<file path="src/rtl/hazard_unit_mdu_pkg.sv">
`default_nettype none
// ============================================================================
// Module : hazard_unit_mdu_pkg
// Brief  : Shared forward-select codes and MDU tracker state encoding.
// Rev    : 1.0  initial release
// ============================================================================
package hazard_unit_mdu_pkg;

  localparam logic [1:0] FWD_RF  = 2'b00;
  localparam logic [1:0] FWD_WB  = 2'b01;
  localparam logic [1:0] FWD_MEM = 2'b10;

  typedef enum logic [0:0] {
    MDU_IDLE = 1'b0,
    MDU_BUSY = 1'b1
  } mduState_e;

endpackage
`default_nettype wire

</file>
<file path="src/rtl/hazard_unit_mdu_scoreboard.sv">
`default_nettype none
// ============================================================================
// Module : mdu_scoreboard
// Brief  : Tracks an in-flight fixed-latency multiply/divide operation.
// Rev    : 1.0  initial release
// ============================================================================
module mdu_scoreboard
  import hazard_unit_mdu_pkg::*;
#(
  parameter int MDU_LAT = 32
) (
  input  logic clk,
  input  logic rst_n,
  input  logic MduStartE,
  input  logic MduAbort,
  output logic MduBusy
);

  localparam int CW = $clog2(MDU_LAT + 1);
  localparam logic [CW-1:0] c_lat = CW'(MDU_LAT);
  localparam logic [CW-1:0] c_one = CW'(1);

  mduState_e     r_state;
  logic [CW-1:0] r_cnt;

  // An issue while busy is blocked upstream by the stall logic, so it is ignored here.
  always_ff @(posedge clk or negedge rst_n) begin
    if (!rst_n) begin
      r_state <= MDU_IDLE;
      r_cnt   <= '0;
      MduBusy <= 1'b0;
    end else begin
      case (r_state)
        MDU_IDLE: begin
          if (MduStartE && !MduAbort) begin
            r_state <= MDU_BUSY;
            r_cnt   <= c_lat;
            MduBusy <= 1'b1;
          end
        end
        MDU_BUSY: begin
          if (MduAbort || (r_cnt == c_one)) begin
            r_state <= MDU_IDLE;
            r_cnt   <= '0;
            MduBusy <= 1'b0;
          end else begin
            r_cnt   <= r_cnt - c_one;
          end
        end
        default: begin
          r_state <= MDU_IDLE;
          r_cnt   <= '0;
          MduBusy <= 1'b0;
        end
      endcase
    end
  end

endmodule
`default_nettype wire

</file>
<file path="src/rtl/hazard_unit_mdu.sv">
`default_nettype none
// ============================================================================
// Module : hazard_unit_mdu
// Brief  : 5-stage pipeline hazard unit with forwarding, interlocks and MDU tracking.
// Rev    : 1.0  initial release
// ============================================================================
module hazard_unit_mdu
  import hazard_unit_mdu_pkg::*;
#(
  parameter int REG_AW      = 5,
  parameter int MDU_LAT     = 32,
  parameter bit BRANCH_IN_D = 1'b1
) (
  input  logic              clk,
  input  logic              rst_n,
  input  logic [REG_AW-1:0] RsD,
  input  logic [REG_AW-1:0] RtD,
  input  logic [REG_AW-1:0] RsE,
  input  logic [REG_AW-1:0] RtE,
  input  logic [REG_AW-1:0] WriteRegE,
  input  logic [REG_AW-1:0] WriteRegM,
  input  logic [REG_AW-1:0] WriteRegW,
  input  logic              RegWriteE,
  input  logic              RegWriteM,
  input  logic              RegWriteW,
  input  logic              MemtoRegE,
  input  logic              MemtoRegM,
  input  logic              BranchD,
  input  logic              MduStartE,
  input  logic              MduStartD,
  input  logic              MduReadD,
  input  logic              MduAbort,
  output logic [1:0]        ForwardAE,
  output logic [1:0]        ForwardBE,
  output logic [1:0]        ForwardAD,
  output logic [1:0]        ForwardBD,
  output logic              StallF,
  output logic              StallD,
  output logic              FlushE,
  output logic              MduBusy
);

  // M has the newer value, so it wins over W; register 0 never forwards.
  function automatic logic [1:0] fwdSel(
    input logic [REG_AW-1:0] src,
    input logic [REG_AW-1:0] wrM,
    input logic              rwM,
    input logic [REG_AW-1:0] wrW,
    input logic              rwW
  );
    logic [1:0] sel;
    sel = FWD_RF;
    if (src != '0) begin
      if (rwM && (src == wrM))      sel = FWD_MEM;
      else if (rwW && (src == wrW)) sel = FWD_WB;
    end
    return sel;
  endfunction

  logic w_lwStall;
  logic w_branchStall;
  logic w_mduStall;
  logic w_stall;

  assign ForwardAE = fwdSel(RsE, WriteRegM, RegWriteM, WriteRegW, RegWriteW);
  assign ForwardBE = fwdSel(RtE, WriteRegM, RegWriteM, WriteRegW, RegWriteW);

  generate
    if (BRANCH_IN_D) begin : g_branchInD
      logic w_hitE;
      logic w_hitM;
      assign ForwardAD = fwdSel(RsD, WriteRegM, RegWriteM, WriteRegW, RegWriteW);
      assign ForwardBD = fwdSel(RtD, WriteRegM, RegWriteM, WriteRegW, RegWriteW);
      assign w_hitE = RegWriteE && (WriteRegE != '0) && ((RsD == WriteRegE) || (RtD == WriteRegE));
      assign w_hitM = MemtoRegM && (WriteRegM != '0) && ((RsD == WriteRegM) || (RtD == WriteRegM));
      assign w_branchStall = BranchD && (w_hitE || w_hitM);
    end else begin : g_branchInE
      logic w_unused;
      assign ForwardAD     = FWD_RF;
      assign ForwardBD     = FWD_RF;
      assign w_branchStall = 1'b0;
      assign w_unused      = &{1'b0, BranchD, MemtoRegM, RegWriteE, WriteRegE};
    end
  endgenerate

  assign w_lwStall  = MemtoRegE && (RtE != '0) && ((RsD == RtE) || (RtD == RtE));
  assign w_mduStall = (MduReadD || MduStartD) && (MduBusy || MduStartE);
  assign w_stall    = w_lwStall | w_branchStall | w_mduStall;

  assign StallF = w_stall;
  assign StallD = w_stall;
  assign FlushE = w_stall;

  mdu_scoreboard #(
    .MDU_LAT (MDU_LAT)
  ) u_mduScoreboard (
    .clk       (clk),
    .rst_n     (rst_n),
    .MduStartE (MduStartE),
    .MduAbort  (MduAbort),
    .MduBusy   (MduBusy)
  );

endmodule
`default_nettype wire
</file>
<file path="config.mk">
export PLATFORM = ihp-sg13g2
export DESIGN_NAME = hazard_unit_mdu
export DESIGN_NICKNAME = d
export VERILOG_FILES = /design/src/rtl/hazard_unit_mdu_pkg.sv /design/src/rtl/hazard_unit_mdu_scoreboard.sv /design/src/rtl/hazard_unit_mdu.sv
export SDC_FILE = /design/constraint.sdc
export NUM_CORES = 1
export LEC_CHECK = 0
export BUFFER_PORTS_ARGS = -buffer_cell sg13g2_buf_2
export CORE_MARGIN = 30
export CORE_UTILIZATION = 35
export DETAILED_ROUTE_END_ITERATION = 8
export GPL_TIMING_DRIVEN = 1
export RECOVER_POWER = 100
export SYNTH_ARGS = -nofsm -noshare
export SYNTH_HDL_FRONTEND = slang
export SYNTH_SLANG_ARGS = --single-unit
</file>
<file path="constraint.sdc">
create_clock -name clk -period 1.25 [get_ports clk]
set_input_delay 0.25 -clock clk [delete_from_list [all_inputs] [get_ports clk]]
set_output_delay 0.25 -clock clk [all_outputs]
set_load 0.05 [all_outputs]
</file>
# [Word level (Yosys, flattened, before mapping)]
# Cells that the tools add are included.
[totals] in_bits=47 reg_bits=8 wordCells=75
[op_classes] add_sub_neg=1 eq_ne=15 n_bitwise=3 mux=21 n_reduce_logical=32
[op_table] operator="5-bit equality test" n=12
[op_table] operator="5-bit nonzero test" n=6
[op_table] operator="1-bit logical AND" n=17
[op_table] operator="2-bit 2-to-1 mux" n=8
[op_table] operator="6-bit 2-to-1 mux" n=2
[op_table] operator="6-bit case mux with 2 select lines" n=1
[op_table] operator="1-bit 2-to-1 mux" n=8
[op_table] operator="1-bit logical OR" n=7
[op_table] operator="6-bit by 1-bit equality test with 1-bit output (second input constant)" n=1
[op_table] operator="6-bit by 1-bit subtractor with 6-bit output (second input constant)" n=1
[op_table] operator="1-bit case mux with 2 select lines" n=2
[op_table] operator="2-bit by 1-bit != test with 1-bit output (second input constant)" n=1
[op_table] operator="2-bit != test (second input constant)" n=1
[op_table] operator="1-bit OR" n=2
[op_table] operator="2-bit AND reduction" n=1
[op_table] operator="1-bit zero test" n=1
[op_table] operator="1-bit inverter" n=1

# [Depth between registers and ports, before layout]
[logic_depth] ltp_word=7 mapped_depth=6 mapped_depth_nobuf=5

# [Cells and area by module]
# A second synthesis with hierarchy kept.
[unflattened] hier_cells=165 hier_area_um2=2229.9
[by_module_without_submodules] mod="hazard_unit_mdu" n_inst=1 area_each_um2=1462.4 seq_area_each_um2=0.0 cells_per_inst=119
[by_module_without_submodules] mod="mdu_scoreboard" n_inst=1 area_each_um2=767.5 seq_area_each_um2=391.9 cells_per_inst=46

# [Least setup slack after synthesis]
# No wires, ideal clock.
[synth_timing] kind="input to output" start="in RtE[0]" end="out StallD" path_stages=6 arrival_time_ns=1.414 slack_ns=-0.414 cell_sequence="nor4_1 > nor2b_2 > nor2b_1 > o21ai_1 > nand4_1 > buf_1"
[synth_via] elab_chain_cells=5 elab_cells_between_ends=8 cone_classes="eq/ne: 2; bitwise: 2; reduce/logical: 4"
[synth_lines] element="start: declaration" line_no="hazard_unit_mdu.sv:19" text="input logic [REG_AW-1:0] RtE,"
[synth_lines] element="5-bit equality test / 5-bit nonzero test (equally long branches)" line_no="hazard_unit_mdu.sv:86" text="assign w_lwStall = MemtoRegE && (RtE != '0) && ((RsD == RtE) || (RtD == RtE));"
[synth_lines] element="1-bit logical OR / 1-bit logical AND (equally long branches)" line_no="hazard_unit_mdu.sv:86"
[synth_lines] element="1-bit logical AND *" line_no="hazard_unit_mdu.sv:86"
[synth_lines] element="1-bit OR * (2 in series)" line_no="hazard_unit_mdu.sv:88" text="assign w_stall = w_lwStall | w_branchStall | w_mduStall;"
[synth_lines] element="end: declaration" line_no="hazard_unit_mdu.sv:38" text="output logic StallD,"
# Every way passes the cells marked *; elsewhere a longest branch is shown, timed or not.

# [Worst setup path after layout]
[layout_timing] start="in RtD[2]" end="out ForwardBD[0]"
[layout_via] elab_chain_cells=5 elab_cells_between_ends=8 cone_classes="eq/ne: 2; mux: 3; reduce/logical: 3"
[layout_lines] element="start: declaration" line_no="hazard_unit_mdu.sv:17" text="input logic [REG_AW-1:0] RtD,"
[layout_lines] element="5-bit equality test" line_no="hazard_unit_mdu.sv:55" text="else if (rwW && (src == wrW)) sel = FWD_WB;"
[layout_lines] element="1-bit logical AND" line_no="hazard_unit_mdu.sv:55"
[layout_lines] element="1-bit 2-to-1 mux" line_no="hazard_unit_mdu.sv:55"
[layout_lines] element="2-bit 2-to-1 mux" line_no="hazard_unit_mdu.sv:54" text="if (rwM && (src == wrM)) sel = FWD_MEM;"
[layout_lines] element="2-bit 2-to-1 mux *" line_no="hazard_unit_mdu.sv:53" text="if (src != '0) begin"
[layout_lines] element="end: declaration" line_no="hazard_unit_mdu.sv:36" text="output logic [1:0] ForwardBD,"
# Marked as above.

==> results.tsv <==
metric	value	unit
status	complete, but fails checks	
violations	negative setup slack	
r2r-end	u_mduScoreboard.r_cnt[2]	
grtUsageTotal	4.97	%
power_leakage	171	nW
io_pins	59	
peakVddDrop	0.00278	V
crit_family	simple AND/OR/NAND/NOR gates	
ys_seq_area_share	18.0	%
slew_headroom	90.7	%
fp.dieArea	0.0193	mm^2
synthToLayoutAreaGrowth	77.6	%
skew	0.000636	ns
synth_top_area_share	24.7	%
metal2Wirelength	4330	um
fmax	737	MHz
wl_per_cell	30.5	um
period_share	109	%
yosysTopAreaCell	xnor2_1	
crit_required	1.00	ns
grt_pass1_wl	10800	um
grt_pass1_vias	1530	
critPathKind	in -> out	
drtIter0Drc	90	
postLayoutCellArea	0.00386	mm^2
coreArea	0.00591	mm^2
ys_seq_elements	8	
num_vias	1487	
finalWorstSetupSlack	-0.107	ns
gr-total-overflow	0	
ys_types	24	
grt_max_degree	9	
vias_per_cell	5.76	
layout-drive-gt1-share	35.3	%
drtPass1Iterations	4	
num_antenna_cells	0	
fin_util	65.3	%
fin_total_pwr	1.22	mW
root_buffer	buf_4	
nNetsFinal	307	
dr_wl_metal4	178	um
hold_viol_final	0	
die_x	139	um
period_minus_slack	1.36	ns
min_path_type	in -> reg	
syn_nets	210	
min_to	u_mduScoreboard.r_state	
worstPathArrival	1.11	ns
cts_buffer_depth	2	
tightest_slew	0.232	ns
rsz0062_at_grt	true	
finalSetupViolCount	7	
cts.reportedPaths.clkPinSlew	0.03	ns
wl	7880	um
cp_slowest_stage_delay	0.19	ns
cts-htree-levels	1	
cp-end-kind	primary output	
rrSetupSlack	0.24	ns
r2r-start	u_mduScoreboard.r_cnt[2]	
crit_start	RtD[2]	
drv_fanout	0	
hold_depth	2	
clkSinkCount	8	
tns	-0.393	ns
synthTopCellsByArea	xnor2_1, dfrbpq_1, xor2_1, nor4_1, o21ai_1	
cts_tree	done	
rr_worst_depth	5	
dpl-instance-area	0.00297	mm^2
wl_metal3	3370	um
antenna_found_initial	0	
ys.warnings.count	1	
initial_core_util	36.7	%
cts_made_buffers	3	
synth_area	0.00217	mm^2
synth_area_per_cell	13.3	um^2
holdBufCountCts	0	
die_height	139	um
cp_max_fo	4	
drc	0	
clock_latency	0.16	ns
drv_cap	0	
cellPowerDensity	316	mW/mm^2
tapCellCount	0	
path_buf_inv	3	
crit_chain	buf_2, buf_1, nor4_2, nor2b_2, nor4_1, and2_1, buf_4	
port_buffers	58	
place.gp.congestion	0.588	
antenna_left	0	
rows	20	
dp_hpwl	5850	um
min_from	MduAbort	
final_max_slew_viol_count	0	
netlist_instances	163	
startpoint_type	primary input	
slowest_stage	nor4_1	
[cell usage in the layout (no fill, tap or decap), types with 5 or more instances in the layout]
cell type	n
nand2_1	8
dfrbpq_1	8
nand3_1	8
nor2b_2	6
nor4_2	8
nand4_1	5
xnor2_1	37
nor3_2	5
buf_1	27
nor2_1	8
xor2_1	26
buf_2	28
buf_16	11
buf_8	20
o21ai_1	11
buf_4	11
[power by group]
part / switching, mW / internal (mW)
clock: 0.0568 / 0.0876
sequential: 0.0427 / 0.436
combinational: 0.261 / 0.337
[worst max-delay path by stage]
stage                         to  slack [ns]  depth (start not counted)
floorplan                 StallD       -0.34                          6
global placement    ForwardAD[1]       -0.09                          7
detailed placement        FlushE       -0.11                          7
CTS                       FlushE       -0.04                          9
global route        ForwardBD[0]       -0.15                          7
finish              ForwardBD[0]       -0.11                          7
[cells in the mapped netlist]
library cell,n
or4_1,2
nor4_1,12
nand4_1,5
and3_1,2
o21ai_1,11
nand2_1,9
nand3_1,8
xnor2_1,37
nor2b_2,2
dfrbpq_1,8
nor2b_1,8
nor3_1,6
xor2_1,26
a21oi_2,1
nor2_1,8
or2_1,1
nor2_2,1
a21o_1,1
buf_1,2
and2_1,2
inv_1,4
nor3_2,2
a21oi_1,3
nand2b_1,2
[sequential cells by signal, summed over array words and instances (netlist names)]
signal                   count
u_mduScoreboard.r_cnt        6
u_mduScoreboard.r_state      1
u_mduScoreboard.MduBusy      1
[cells by family (layout without fill, tap and decap cells)]
logic type,after synthesis,in the layout,synth area share (%)
and+or+nand+nor,70,70,31.1
buffers and inverters,6,101,1.67
AOI/OAI and AO/OA,16,16,7.10
xor gates and xnor gates,63,63,42.1
DFF,8,8,18.0
[through the flow]
step                cells  setup slack (ns)  hold slack [ns]
floorplan             163            -0.343            0.297
global placement      249           -0.0917            0.311
detailed placement    249            -0.110            0.316
CTS                   257           -0.0406            0.253
global route          258            -0.152            0.267
finish                258            -0.107            0.253
[layout make-up]
type	count	area, um^2
Clock buffer	3	43.5
Fill cell	292	2050
Inverter	4	21.8
Multi-Input combinational cell	149	1870
Sequential cell	8	392
Timing Repair Buffer	94	1540
[metal layers]
metal   track usage, %  vias to the layer above  part of all wire (%)
Metal4               0                        0                   2.3
Metal2            12.1                      694                    55
Metal3            8.19                       34                    43
Metal5               0                        -                     0
Metal1               -                      759                     -
[what timing repair did]
item	in CTS	in global routing
gates resized for setup	52	33
setup buffers	6	1
setup endpoints to repair	11	11
pin swaps	24	23
Power figures use the tool's default switching activity.
